`config.mk`:
```
export PLATFORM = asap7
export DESIGN_NAME = pipe_control
export DESIGN_NICKNAME = d
export VERILOG_FILES = /design/src/rtl/pipe_ctrl_pkg.sv /design/src/rtl/ctrl_decode.sv /design/src/rtl/pipe_control.sv
export SDC_FILE = /design/constraint.sdc
export NUM_CORES = 1
export LEC_CHECK = 0
export BUFFER_PORTS_ARGS = -buffer_cell BUFx3_ASAP7_75t_R
export CAP_MARGIN = 20
export CORE_ASPECT_RATIO = 1.75
export CORE_MARGIN = 0.5
export CORE_UTILIZATION = 50
export CORNER = BC
export CTS_BUF_LIST = BUFx4_ASAP7_75t_R BUFx8_ASAP7_75t_R
export CTS_CLUSTER_SIZE = 24
export DETAILED_ROUTE_END_ITERATION = 12
export PLACE_DENSITY_LB_ADDON = 0.05
export SYNTH_ARGS = -nofsm -noshare
export SYNTH_HDL_FRONTEND = slang
export SYNTH_SLANG_ARGS = --single-unit
```
`constraint.sdc`:
```
# times in ps, capacitances in fF
create_clock -name clk -period 510 [get_ports clk]
set_input_delay 102 -clock clk [delete_from_list [all_inputs] [get_ports clk]]
set_output_delay 102 -clock clk [all_outputs]
set_load 2 [all_outputs]
```
`src/rtl/pipe_ctrl_pkg.sv`:
```
// rtl/pipe_ctrl_pkg.sv - shared opcodes, ALU codes and control bundle layout
package pipe_ctrl_pkg;

  // RV32I major opcodes
  localparam logic [6:0] OP_LOAD  = 7'b0000011;
  localparam logic [6:0] OP_STORE = 7'b0100011;
  localparam logic [6:0] OP_R     = 7'b0110011;
  localparam logic [6:0] OP_I     = 7'b0010011;
  localparam logic [6:0] OP_BR    = 7'b1100011;
  localparam logic [6:0] OP_JAL   = 7'b1101111;
  localparam logic [6:0] OP_JALR  = 7'b1100111;
  localparam logic [6:0] OP_LUI   = 7'b0110111;
  localparam logic [6:0] OP_AUIPC = 7'b0010111;

  // ALU operation codes; the narrow ALU only implements 0..3 and slt
  localparam logic [3:0] ALU_ADD   = 4'd0;
  localparam logic [3:0] ALU_SUB   = 4'd1;
  localparam logic [3:0] ALU_AND   = 4'd2;
  localparam logic [3:0] ALU_OR    = 4'd3;
  localparam logic [3:0] ALU_XOR   = 4'd4;
  localparam logic [3:0] ALU_SLT   = 4'd5;
  localparam logic [3:0] ALU_SLTU  = 4'd6;
  localparam logic [3:0] ALU_SLL   = 4'd7;
  localparam logic [3:0] ALU_SRL   = 4'd8;
  localparam logic [3:0] ALU_SRA   = 4'd9;
  localparam logic [3:0] ALU_PASSB = 4'd10;

  // Immediate formats
  localparam logic [2:0] IMM_I = 3'd0;
  localparam logic [2:0] IMM_S = 3'd1;
  localparam logic [2:0] IMM_B = 3'd2;
  localparam logic [2:0] IMM_J = 3'd3;
  localparam logic [2:0] IMM_U = 3'd4;

  // Write-back result select
  localparam logic [1:0] RESULT_ALU = 2'd0;
  localparam logic [1:0] RESULT_MEM = 2'd1;
  localparam logic [1:0] RESULT_PC4 = 2'd2;

  // Full bundle produced in D and held in the ID/EX register
  typedef struct packed {
    logic       reg_write;
    logic       mem_write;
    logic [1:0] result_src;
    logic [3:0] alu_ctrl;
    logic       alu_src;
    logic       alu_a_pc;
    logic       branch;
    logic       jump;
    logic       jalr;
    logic [2:0] funct3;
  } ctrl_t;

  // Subset carried into M
  typedef struct packed {
    logic       reg_write;
    logic       mem_write;
    logic [1:0] result_src;
  } mem_ctrl_t;

  // Subset carried into W
  typedef struct packed {
    logic       reg_write;
    logic [1:0] result_src;
  } wb_ctrl_t;

  // Arithmetic/logic op for R-type and I-ALU; only R-type can select sub
  function automatic logic [3:0] alu_arith(input logic [2:0] f3, input logic f7b5,
                                           input logic is_r);
    logic [3:0] code;
    case (f3)
      3'b000:  code = (is_r && f7b5) ? ALU_SUB : ALU_ADD;
      3'b001:  code = ALU_SLL;
      3'b010:  code = ALU_SLT;
      3'b011:  code = ALU_SLTU;
      3'b100:  code = ALU_XOR;
      3'b101:  code = f7b5 ? ALU_SRA : ALU_SRL;
      3'b110:  code = ALU_OR;
      default: code = ALU_AND;
    endcase
    return code;
  endfunction

  // Whether an ALU code is implemented by an ALU of the given control width
  function automatic logic alu_code_ok(input logic [3:0] code, input int aluc_w);
    return (aluc_w >= 4) || (code <= ALU_OR) || (code == ALU_SLT);
  endfunction

endpackage

```
`src/rtl/ctrl_decode.sv`:
```
// rtl/ctrl_decode.sv - combinational D-stage decode of op/funct3/funct7b5
module ctrl_decode
  import pipe_ctrl_pkg::*;
#(
  parameter int ALUC_W      = 3,
  parameter int IMMS_W      = 2,
  parameter int BRANCH_FULL = 1
) (
  input  logic [6:0] op,
  input  logic [2:0] funct3,
  input  logic       funct7b5,
  output ctrl_t      ctrl,
  output logic [2:0] imm_src,
  output logic       illegal
);

  ctrl_t      raw;
  logic [2:0] raw_imm;
  logic       bad;

  // Decode the opcode, then zero the whole bundle if anything is unsupported
  always_comb begin
    raw        = '0;
    raw.funct3 = funct3;
    raw_imm    = IMM_I;
    bad        = 1'b0;
    case (op)
      OP_LOAD: begin
        raw.reg_write  = 1'b1;
        raw.result_src = RESULT_MEM;
        raw.alu_src    = 1'b1;
        raw.alu_ctrl   = ALU_ADD;
      end
      OP_STORE: begin
        raw.mem_write = 1'b1;
        raw.alu_src   = 1'b1;
        raw.alu_ctrl  = ALU_ADD;
        raw_imm       = IMM_S;
      end
      OP_R: begin
        raw.reg_write = 1'b1;
        raw.alu_ctrl  = alu_arith(funct3, funct7b5, 1'b1);
      end
      OP_I: begin
        raw.reg_write = 1'b1;
        raw.alu_src   = 1'b1;
        raw.alu_ctrl  = alu_arith(funct3, funct7b5, 1'b0);
      end
      OP_BR: begin
        raw.branch   = 1'b1;
        raw.alu_ctrl = ALU_SUB;
        raw_imm      = IMM_B;
        if (funct3[2:1] == 2'b01) bad = 1'b1;
        if ((BRANCH_FULL == 0) && funct3[2]) bad = 1'b1;
      end
      OP_JAL: begin
        raw.reg_write  = 1'b1;
        raw.jump       = 1'b1;
        raw.result_src = RESULT_PC4;
        raw_imm        = IMM_J;
      end
      OP_JALR: begin
        raw.reg_write  = 1'b1;
        raw.jump       = 1'b1;
        raw.jalr       = 1'b1;
        raw.alu_src    = 1'b1;
        raw.alu_ctrl   = ALU_ADD;
        raw.result_src = RESULT_PC4;
      end
      OP_LUI: begin
        raw.reg_write = 1'b1;
        raw.alu_src   = 1'b1;
        raw.alu_ctrl  = ALU_PASSB;
        raw_imm       = IMM_U;
        if (IMMS_W < 3) bad = 1'b1;
      end
      OP_AUIPC: begin
        raw.reg_write = 1'b1;
        raw.alu_src   = 1'b1;
        raw.alu_a_pc  = 1'b1;
        raw.alu_ctrl  = ALU_ADD;
        raw_imm       = IMM_U;
        if (IMMS_W < 3) bad = 1'b1;
      end
      default: bad = 1'b1;
    endcase
    if (!alu_code_ok(raw.alu_ctrl, ALUC_W)) bad = 1'b1;
  end

  assign illegal = bad;
  assign ctrl    = bad ? '0 : raw;
  assign imm_src = bad ? IMM_I : raw_imm;

endmodule

```
`src/rtl/pipe_control.sv`:
```
// rtl/pipe_control.sv - pipelined RV32I control: decode, E/M/W registers, branch resolve
module pipe_control
  import pipe_ctrl_pkg::*;
#(
  parameter int ALUC_W      = 3,
  parameter int IMMS_W      = 2,
  parameter int BRANCH_FULL = 1
) (
  input  logic              clk,
  input  logic              rst_n,
  input  logic [6:0]        op_d,
  input  logic [2:0]        funct3_d,
  input  logic              funct7b5_d,
  input  logic              stall_e,
  input  logic              flush_e,
  input  logic              zero_e,
  input  logic              lt_e,
  input  logic              ltu_e,
  output logic [IMMS_W-1:0] imm_src_d,
  output logic              illegal_d,
  output logic [ALUC_W-1:0] alu_ctrl_e,
  output logic              alu_src_e,
  output logic              alu_a_pc_e,
  output logic              jalr_e,
  output logic              pc_src_e,
  output logic [1:0]        result_src_e,
  output logic              reg_write_m,
  output logic              mem_write_m,
  output logic [1:0]        result_src_m,
  output logic              reg_write_w,
  output logic [1:0]        result_src_w
);

  ctrl_t      dec_ctrl;
  logic [2:0] dec_imm;
  ctrl_t      ex_d, ex_q;
  mem_ctrl_t  mem_d, mem_q;
  wb_ctrl_t   wb_d, wb_q;
  logic       cond_e;

  ctrl_decode #(
    .ALUC_W      (ALUC_W),
    .IMMS_W      (IMMS_W),
    .BRANCH_FULL (BRANCH_FULL)
  ) u_decode (
    .op       (op_d),
    .funct3   (funct3_d),
    .funct7b5 (funct7b5_d),
    .ctrl     (dec_ctrl),
    .imm_src  (dec_imm),
    .illegal  (illegal_d)
  );

  assign imm_src_d = dec_imm[IMMS_W-1:0];

  // ID/EX next value: a flush bubble wins over a stall hold
  always_comb begin
    ex_d = dec_ctrl;
    if (flush_e) begin
      ex_d = '0;
    end else if (stall_e) begin
      ex_d = ex_q;
    end
  end

  // EX/MEM and MEM/WB simply take the previous stage every cycle
  always_comb begin
    mem_d.reg_write  = ex_q.reg_write;
    mem_d.mem_write  = ex_q.mem_write;
    mem_d.result_src = ex_q.result_src;
    wb_d.reg_write   = mem_q.reg_write;
    wb_d.result_src  = mem_q.result_src;
  end

  // Stage registers, all cleared together by reset
  always_ff @(posedge clk or negedge rst_n) begin
    if (!rst_n) begin
      ex_q  <= '0;
      mem_q <= '0;
      wb_q  <= '0;
    end else begin
      ex_q  <= ex_d;
      mem_q <= mem_d;
      wb_q  <= wb_d;
    end
  end

  // Branch condition selected by the funct3 carried into E
  always_comb begin
    case (ex_q.funct3)
      3'b000:  cond_e = zero_e;
      3'b001:  cond_e = !zero_e;
      3'b100:  cond_e = lt_e;
      3'b101:  cond_e = !lt_e;
      3'b110:  cond_e = ltu_e;
      3'b111:  cond_e = !ltu_e;
      default: cond_e = 1'b0;
    endcase
  end

  assign pc_src_e     = ex_q.jump | (ex_q.branch & cond_e);
  assign alu_ctrl_e   = ex_q.alu_ctrl[ALUC_W-1:0];
  assign alu_src_e    = ex_q.alu_src;
  assign alu_a_pc_e   = ex_q.alu_a_pc;
  assign jalr_e       = ex_q.jalr;
  assign result_src_e = ex_q.result_src;
  assign reg_write_m  = mem_q.reg_write;
  assign mem_write_m  = mem_q.mem_write;
  assign result_src_m = mem_q.result_src;
  assign reg_write_w  = wb_q.reg_write;
  assign result_src_w = wb_q.result_src;

endmodule
```
==> impl_results.md, run 1 <==
- Critical Path End Type: primary output
- Sequential element share of the synthesized area: 41.77%
- Vias after detailed routing: 1317
- GP Congestion: 0.5329
- Vias in the first global route: 1274
- Cell area after synthesis: 18.15 um^2
- Crit path max fanout: 5
- R2R Path Start: alu_ctrl_e[2]$_DFFE_PN0P_
- Pint: 63.97 uW
- Fin area: 23.27 um^2
- Count of pins over their slew limit: 0
- Minimum clock period: 350.5 ps
- Sink Count: 20
- Slew HR: 86.19%
- Setup Viol. Count Final: 0
- Psw: 29.88 uW
- Area grow syn2layout: 28.19%
- Via-to-Cell Ratio: 5.354
- Critical path required time: 408 ps
- Largest net degree at the start of global routing: 21
- Wire length of the first global-routing pass: 520 um
- Max_cap viols: 0
- Die width: 5.554 um
- Post-Route WL: 316 um
- PostCTS Resize Cnt: 0
- Root buffer cell: BUFx4
- Post-layout power: 93.86 uW
- Synthesized flop and latch total: 20
- Cells after Synth: 141
- Grt ovf: 0
- Final TNS setup: 0 ps
- Fraction of layout cells with a size suffix above 1: 33.51%
- Sequential standard cell area: 7.582 um^2
- P per Cell Area: 4033 nW/um^2
- Total track usage: 8.375%
- YS warnings: 1
- Commonest non-fill, non-tap cell in the layout: BUFx3
- ANT nets after route: 0
- Worst setup startpoint: funct3_d[2]
- CTS H-Tree Depth: 1
- Die ar.: 49.82 um^2
- Flop pwr share: 34.3%
- Latest clock arrival within the worst-skew pair: 37 ps
- Combinational Power Share: 23.2%
- Clock power share: 42.5%
- WHS: 33.04 ps
- Most frequent cells in the layout: BUFx3, INVx1, DFFASRHQNx1, TIEHIx1, OR3x1
- Min-Delay Path Class: flop to flop
- DR DRC count: 0
- Hold buffer count at cts: 0
- Post-layout nets: 207
- Clock buffer depth: 2
- Setup Crit Path Kind: primary input to primary output
- Fmax: 2853 MHz
- Netlist cell types: 31
- Worst slew pin tran: 44.19 ps
- Run status: finished, final reports clean
- Final HPWL DP: 272.1 um
- Core Rows: 29
- # fillers: 211
- Final hold violations: 0
- Port-buffer cells: 35
- Initial Util: 51.72%
- Starting DRC count in detailed routing: 9
- Unrepaired setup endpoints after global routing: false
- Dpl cell area: 22.79 um^2
- Fin Clk Skew: 1.069 ps
- Per-cell routed wire length: 1.285 um
- Diodes inserted: 0
- Tcrit/Tclk final: 68.72%
- Post-CTS Setup Bufs: 0
- Core Footprint: 35.09 um^2
- Syn_area_per_cell: 0.1287 um^2
- # IOs: 37
- Hold_sp: reg_write_m$_DFF_PN0_
- Multi-input gate area: 8.165 um^2
- Type of origin of the critical path: primary input
- Switching Share: 31.83%
- Detailed Routing Iterations Pass 1: 2
- Num CTS Buffers: 3
- Critical Path AT: 248 ps
- Clk slew on worst S/H paths: 16 ps
- LEAKAGE: 0.01173 uW
- Die H: 8.970 um
- CTS tree: built
- Worst vdd ir: 0.001729 V
[kinds of logic after synthesis]
group,Yosys count,synth area share (%)
buffers and inverters,42,12.77
AOI/OAI and AO/OA,31,19.04
other,2,0.4819
xor gates and xnor gates,3,2.731
and+or+nand+nor,43,23.21
DFF,20,41.77
[layout make-up]
type                       instances  area share [%]
sequential                        20           32.58
clock buffer                       4           2.068
timing repair buffer              35           13.16
multi-input combinational         77           35.09
tap                               58           7.268
inverter                          31           5.890
tie                               21           3.947
[flip-flops by register name, indices dropped and copies added, names as in the netlist]
signal	count
alu_ctrl_e	3
alu_src_e	1
ex_q	6
jalr_e	1
mem_write_m	1
reg_write_m	1
reg_write_w	1
result_src_e	2
result_src_m	2
result_src_w	2
[layer usage]
layer	vias to the layer above	wire (um)	GRT usage [%]
M4	19	18	1.004
M7	-	0	0
M5	0	14	3.568
M1	530	-	-
M2	704	97	15.85
M3	64	186	19.61
M6	0	0	0
[critical path: stages]
cell	delay, ps
BUFx3	14
INVx1	12
OA211x2	26
OR4x1	28
AO21x2	24
OA211x2	27
BUFx3	14
[final timing paths]
check / end / slack (ps) / cells past startpoint
setup / recovery: imm_src_d[1] / 160 / 7
hold / removal: reg_write_w$_DFF_PN0_ / 33 / 1
setup reg to reg: alu_ctrl_e[2]$_DFFE_PN0P_ / 419 / 3
hold reg to reg: reg_write_w$_DFF_PN0_ / 33 / 1
max in group asynchronous: alu_ctrl_e[1]$_DFFE_PN0P_ / 434 / 1
min in group asynchronous: result_src_w[0]$_DFF_PN0_ / 63 / 1
[synthesized netlist by cell type (all sizes together)]
cell type | count | area, um^2
AND5 | 2 | 0.2333
OAI22 | 3 | 0.4374
AND4 | 1 | 0.1166
INV | 31 | 1.371
AO21 | 9 | 0.8019
OR5 | 1 | 0.1166
AOI211 | 1 | 0.1750
XNOR2 | 2 | 0.3208
OA21 | 7 | 0.7144
OR2 | 1 | 0.08748
AND3 | 4 | 0.3499
NAND2 | 6 | 0.6415
OA211 | 3 | 0.3499
NOR3 | 2 | 0.3208
AO22 | 3 | 0.3937
OR4 | 5 | 0.5103
DFFASRHQN | 20 | 7.582
NOR2 | 6 | 0.5249
XOR2 | 1 | 0.1750
TIEHI | 1 | 0.04374
AO32 | 2 | 0.2333
AOI21 | 2 | 0.2333
OR3 | 9 | 0.7873
BUF | 11 | 0.9477
TIELO | 1 | 0.04374
OAI21 | 1 | 0.1166
AND2 | 6 | 0.5249
[per-stage QoR]
stage          util, %  std cells  setup WS, ps
2_1_floorplan        -        160         184.2
3_3_place_gp     64.94        242         162.6
3_5_place_dp     64.94        242         161.3
4_1_cts          66.31        246         160.5
5_1_grt          66.31        246         156.9
6_report         66.31        246         159.5
[power groups by stage]
stage | combinational, uW | clock [uW] | sequential, uW
5_1_grt | 22.8 | 42.1 | 32.1
4_1_cts | 21.7 | 40.4 | 32.2
3_5_place_dp | 21.7 | 0 | 33.1
3_3_place_gp | 21.4 | 0 | 33.1
6_report | 21.8 | 39.9 | 32.2
2_1_floorplan | 14.5 | 0 | 33.1
No activity file was read; power rests on OpenSTA's default activity.
==> run 2, diff against run 1 <==
clock period = 290 ps   (was 510 ps; I/O delays follow)
==> run 2 against run 1 <==
Effect of this change:
- clock power increased by 77%
- worst setup slack got worse by 130 ps
- sequential share of layout area unchanged
- global-route usage increased by 0.16 points
- die area unchanged
- core utilization unchanged
- critical endpoint unchanged
==> impl_results.md, run 2 (synthesized netlist as in run 1, its figures left out) <==
- Per-cell routed wire length: 1.293 um
- Detailed Routing Iterations Pass 1: 3
- CTS H-Tree Depth: 1
- Post-Route WL: 318 um
- Post-CTS Setup Bufs: 0
- Critical Path AT: 203 ps
- Root buffer cell: BUFx4
- CTS tree: built
- Starting DRC count in detailed routing: 16
- Die width: 5.554 um
- Slew HR: 86.01%
- Clk slew on worst S/H paths: 16 ps
- Worst vdd ir: 0.003041 V
- Core Rows: 29
- Critical Path End Type: primary output
- Area grow syn2layout: 28.19%
- Fraction of layout cells with a size suffix above 1: 33.51%
- Fmax: 3825 MHz
- Commonest non-fill, non-tap cell in the layout: BUFx3
- Min-Delay Path Class: primary input to asynchronous set/reset pin
- Core Footprint: 35.09 um^2
- Die H: 8.970 um
- # IOs: 37
- Setup Viol. Count Final: 0
- Reg with most FFs: ex_q
- Die ar.: 49.82 um^2
- Post-layout nets: 207
- Crit path max fanout: 5
- DR DRC count: 0
- Largest net degree at the start of global routing: 21
- Minimum clock period: 261.5 ps
- PostCTS Resize Cnt: 0
- Post-layout power: 165.3 uW
- Diodes inserted: 0
- Clock buffer depth: 2
- Clock power share: 42.7%
- Worst reg-to-reg setup slack: 198 ps
- Flop pwr share: 34.2%
- Final hold violations: 0
- GP Congestion: 0.5329
- Total track usage: 8.530%
- Combinational Power Share: 23.1%
- Type of origin of the critical path: primary input
- Psw: 52.85 uW
- Final HPWL DP: 272.3 um
- Setup Crit Path Kind: primary input to primary output
- Most frequent cells in the layout: BUFx3, INVx1, DFFASRHQNx1, TIEHIx1, OR3x1
- Vias after detailed routing: 1299
- Worst slew pin tran: 44.76 ps
- Sink Count: 20
- Vias in the first global route: 1284
- Port-buffer cells: 35
- Pint: 112.5 uW
- Grt ovf: 0
- Latest clock arrival within the worst-skew pair: 37 ps
- Tcrit/Tclk final: 90.16%
- P per Cell Area: 7106 nW/um^2
- Run status: finished, final reports clean
- Unrepaired setup endpoints after global routing: false
- Count of pins over their slew limit: 0
- ANT nets after route: 0
- Fin Clk Skew: 0.8076 ps
- Num CTS Buffers: 3
- Final TNS setup: 0 ps
- Wire length of the first global-routing pass: 529 um
- Initial Util: 51.72%
- Max_cap viols: 0
- Switching Share: 31.96%
- Critical path required time: 232 ps
- Via-to-Cell Ratio: 5.280
- Hold buffer count at cts: 0
- LEAKAGE: 0.01173 uW
- Max reg flops: 6
## run 2: cell counts in the layout (fill, tap and decap cells not counted)
No cell type changed its count.
## run 2: power groups by stage
stage	logic, uW	registers (uW)	clock network, uW
2_1_floorplan	25.5	58.2	0
3_3_place_gp	37.6	58.2	0
3_5_place_dp	38.1	58.2	0
4_1_cts	38.2	56.6	71.0
5_1_grt	40.0	56.5	74.0
6_report	38.3	56.5	70.5
## run 2: area by class of cell
cell class                      instances  area, um^2
Tap cell                               58       1.691
Fill cell                             216       11.82
Clock buffer                            4      0.4811
Tie cell                               21      0.9185
Timing Repair Buffer                   35       3.062
Inverter                               31       1.371
Sequential cell                        20       7.582
Multi-Input combinational cell         77       8.165
## run 2: critical path, cell delays in order
cell and delay (ps):
BUFx3 14, INVx1 12, OA211x2 26, OR4x1 27, AO21x2 23, OA211x2 27, BUFx3 14
## run 2: metal layers
metal	global-route usage, %	vias up	wire length [um]	share of wire, %
M3	19.87	57	185	58
M2	16.20	693	100	31
M7	0	-	0	0
M5	3.742	0	15	4.7
M4	1.004	19	16	5.0
M6	0	0	0	0
M1	-	530	-	-
## run 2: worst paths after layout
check / cells after the start / from / end
worst max-delay path: 7 / funct3_d[2] / imm_src_d[1]
worst min-delay path: 1 / rst_n / result_src_w[0]$_DFF_PN0_
worst max register to register: 2 / ex_q[1]$_DFFE_PN0P_ / ex_q[1]$_DFFE_PN0P_
worst min register to register: 1 / result_src_m[1]$_DFF_PN0_ / result_src_w[1]$_DFF_PN0_
max in group asynchronous: 1 / rst_n / ex_q[1]$_DFFE_PN0P_
min in group clk: 2 / flush_e / result_src_e[0]$_DFFE_PN0P_
## run 2: stage by stage
step | util (%) | setup WS [ps] | hold WS (ps) | std cells | area, um^2
after floorplan | - | 52.20 | 33.61 | 160 | 18.98
after global placement | 64.94 | 30.57 | 33.40 | 242 | 22.79
after detailed placement | 64.94 | 29.30 | 33.60 | 242 | 22.79
after CTS | 66.31 | 28.52 | 20.55 | 246 | 23.27
after global routing | 66.31 | 24.92 | 20.84 | 246 | 23.27
final | 66.31 | 28.54 | 19.34 | 246 | 23.27
==> run 3, diff against run 2 <==
CORE_MARGIN = unset   (was 0.5)
clock period = 326 ps   (was 290 ps; I/O delays follow)
==> run 3 against run 2 <==
Effect of this change:
- non-clock buffer count did not move
- design area fell by 0.75%
- power fell by 21%
- worst setup slack improved by 21 ps
- critical path depth did not move
- die area rose by 31%
- register-to-register slack improved by 36 ps
==> impl_results.md, run 3 (synthesized netlist as in run 1, its figures left out) <==
- # placed instances: 242
- Grt ovf: 0
- M2 WL: 108 um
- P per Cell Area: 5680 nW/um^2
- Dpl cell area: 22.79 um^2
- Post-layout nets: 207
- Crit path cell chain: BUFx3, INVx1, OA211x2, OR4x1, AO21x2, OA211x2, BUFx3
- Worst path max stage delay: 27 ps
- Critical Path End Type: primary output
- Sink Count: 20
- ANT nets after route: 0
- Min-Delay Path Class: primary input to asynchronous set/reset pin
- Place WS: 51.30 ps
- Wire length of the first global-routing pass: 555 um
- Count of pins over their slew limit: 0
- Fin area: 23.09 um^2
- Via-to-Cell Ratio: 5.343
- CTS H-Tree Depth: 1
- Clock buffer depth: 2
- Post-CTS Setup Bufs: 0
- Die ar.: 65.34 um^2
- Critical Path AT: 211 ps
- DR DRC count: 0
- M3 wire len: 185 um
- Run status: finished, final reports clean
- Post-Route WL: 329 um
- Fmax: 3620 MHz
- Psw: 44.65 uW
- Max_cap viols: 0
- Vias after detailed routing: 1309
- Tcrit/Tclk final: 84.73%
- Critical path buffers and inverters: 3
- Vias in the first global route: 1346
- Critical path required time: 261 ps
- Reg with most FFs: ex_q
- CTS tree: built
- Final worst setup slack: 49.79 ps
- Clock power share: 35.8%
- GP Congestion: 0.5442
- Clk slew on worst S/H paths: 15 ps
- CP max-delay cell: OR4x1
- Crit path max fanout: 5
- Stages on worst setup path: 7
- Area grow syn2layout: 27.23%
- Type of origin of the critical path: primary input
- Root buffer cell: BUFx4
- Core Rows: 29
- Per-cell routed wire length: 1.343 um
- Latest clock arrival within the worst-skew pair: 37 ps
- Largest net degree at the start of global routing: 21
- Num CTS Buffers: 3
- Final TNS setup: 0 ps
- Initial Util: 51.72%
- Starting DRC count in detailed routing: 20
- Fin Clk Skew: 1.586 ps
- Cell family with most CP delay: compound AO/OA/AOI/OAI gates
- Post-layout power: 131.2 uW
- Switching Share: 34.03%
- FF-to-FF path depth: 3
- PostCTS Resize Cnt: 0
- Layout Cells excl Fill: 245
- # IOs: 37
- Die width: 6.554 um
- Commonest non-fill, non-tap cell in the layout: BUFx3
- Max reg flops: 6
- M4 WL: 18 um
- Setup Crit Path Kind: primary input to primary output
- Worst slew pin tran: 44.22 ps
- Die H: 9.970 um
- Most frequent cells in the layout: BUFx3, INVx1, DFFASRHQNx1, TIEHIx1, OR3x1
- Detailed Routing Iterations Pass 1: 2
- Total track usage: 6.618%
- Final HPWL DP: 285.8 um
- Setup Viol. Count Final: 0
- Fraction of layout cells with a size suffix above 1: 33.16%
- LEAKAGE: 0.01158 uW
- Pint: 86.52 uW
- Final hold violations: 0
- Port-buffer cells: 35
- Hold buffer count at cts: 0
- Flop pwr share: 38.4%
- Combinational Power Share: 25.8%
- Unrepaired setup endpoints after global routing: false
- Core Footprint: 35.09 um^2
- Diodes inserted: 0
- Minimum clock period: 276.2 ps
- Slew HR: 86.18%
- Worst vdd ir: 0.002616 V
## run 3: worst paths after layout
| path | slack (ps) | to | startpoint |
|---|---|---|---|
| worst max-delay path | 50 | imm_src_d[1] | funct3_d[2] |
| worst min-delay path | 28 | result_src_m[0]$_DFF_PN0_ | rst_n |
| worst max register to register | 234 | alu_ctrl_e[2]$_DFFE_PN0P_ | alu_ctrl_e[2]$_DFFE_PN0P_ |
| worst min register to register | 33 | reg_write_w$_DFF_PN0_ | reg_write_m$_DFF_PN0_ |
| max in group asynchronous | 286 | result_src_m[1]$_DFF_PN0_ | rst_n |
| min in group clk | 33 | reg_write_w$_DFF_PN0_ | reg_write_m$_DFF_PN0_ |
## run 3: power groups by stage
stage	clock [uW]	combinational (uW)	sequential, uW
finish	46.9	33.9	50.4
global route	50.8	35.6	50.3
CTS	47.7	33.8	50.4
detailed placement	0	33.8	51.8
global placement	0	33.5	51.8
floorplan	0	22.7	51.7
## run 3: stage by stage
stage / util, % / hold WS (ps)
3_3_place_gp: 64.94 / 33.39
3_5_place_dp: 64.94 / 34.22
4_1_cts: 65.81 / 28.33
6_report: 65.81 / 28.03
2_1_floorplan: - / 33.61
5_1_grt: 65.81 / 27.41
## run 3: final cells by class
type | count | area [um^2]
tie cells | 21 | 0.9185
flip-flops and latches | 20 | 7.582
multi-input cells | 77 | 8.165
inverters | 31 | 1.371
fillers | 239 | 12.00
repair buffers | 35 | 3.062
well taps | 58 | 1.691
clock buffers | 3 | 0.3062
## run 3: layer usage
metal / GRT usage (%) / vias to the layer above / part of all wire [%]
M1: - / 529 / -
M2: 11.60 / 708 / 33
M3: 15.21 / 54 / 56
M4: 1.696 / 18 / 5.5
M5: 3.242 / 0 / 4.9
M6: 0 / 0 / 0
M7: 0 / - / 0
## run 3: worst reg2reg max path: cells and delay by family, from the launching register on
kind            cells  stage delay, ps
flops               1              40
simple gates        1              15
compound gates      1              15
buf+inv             1              11
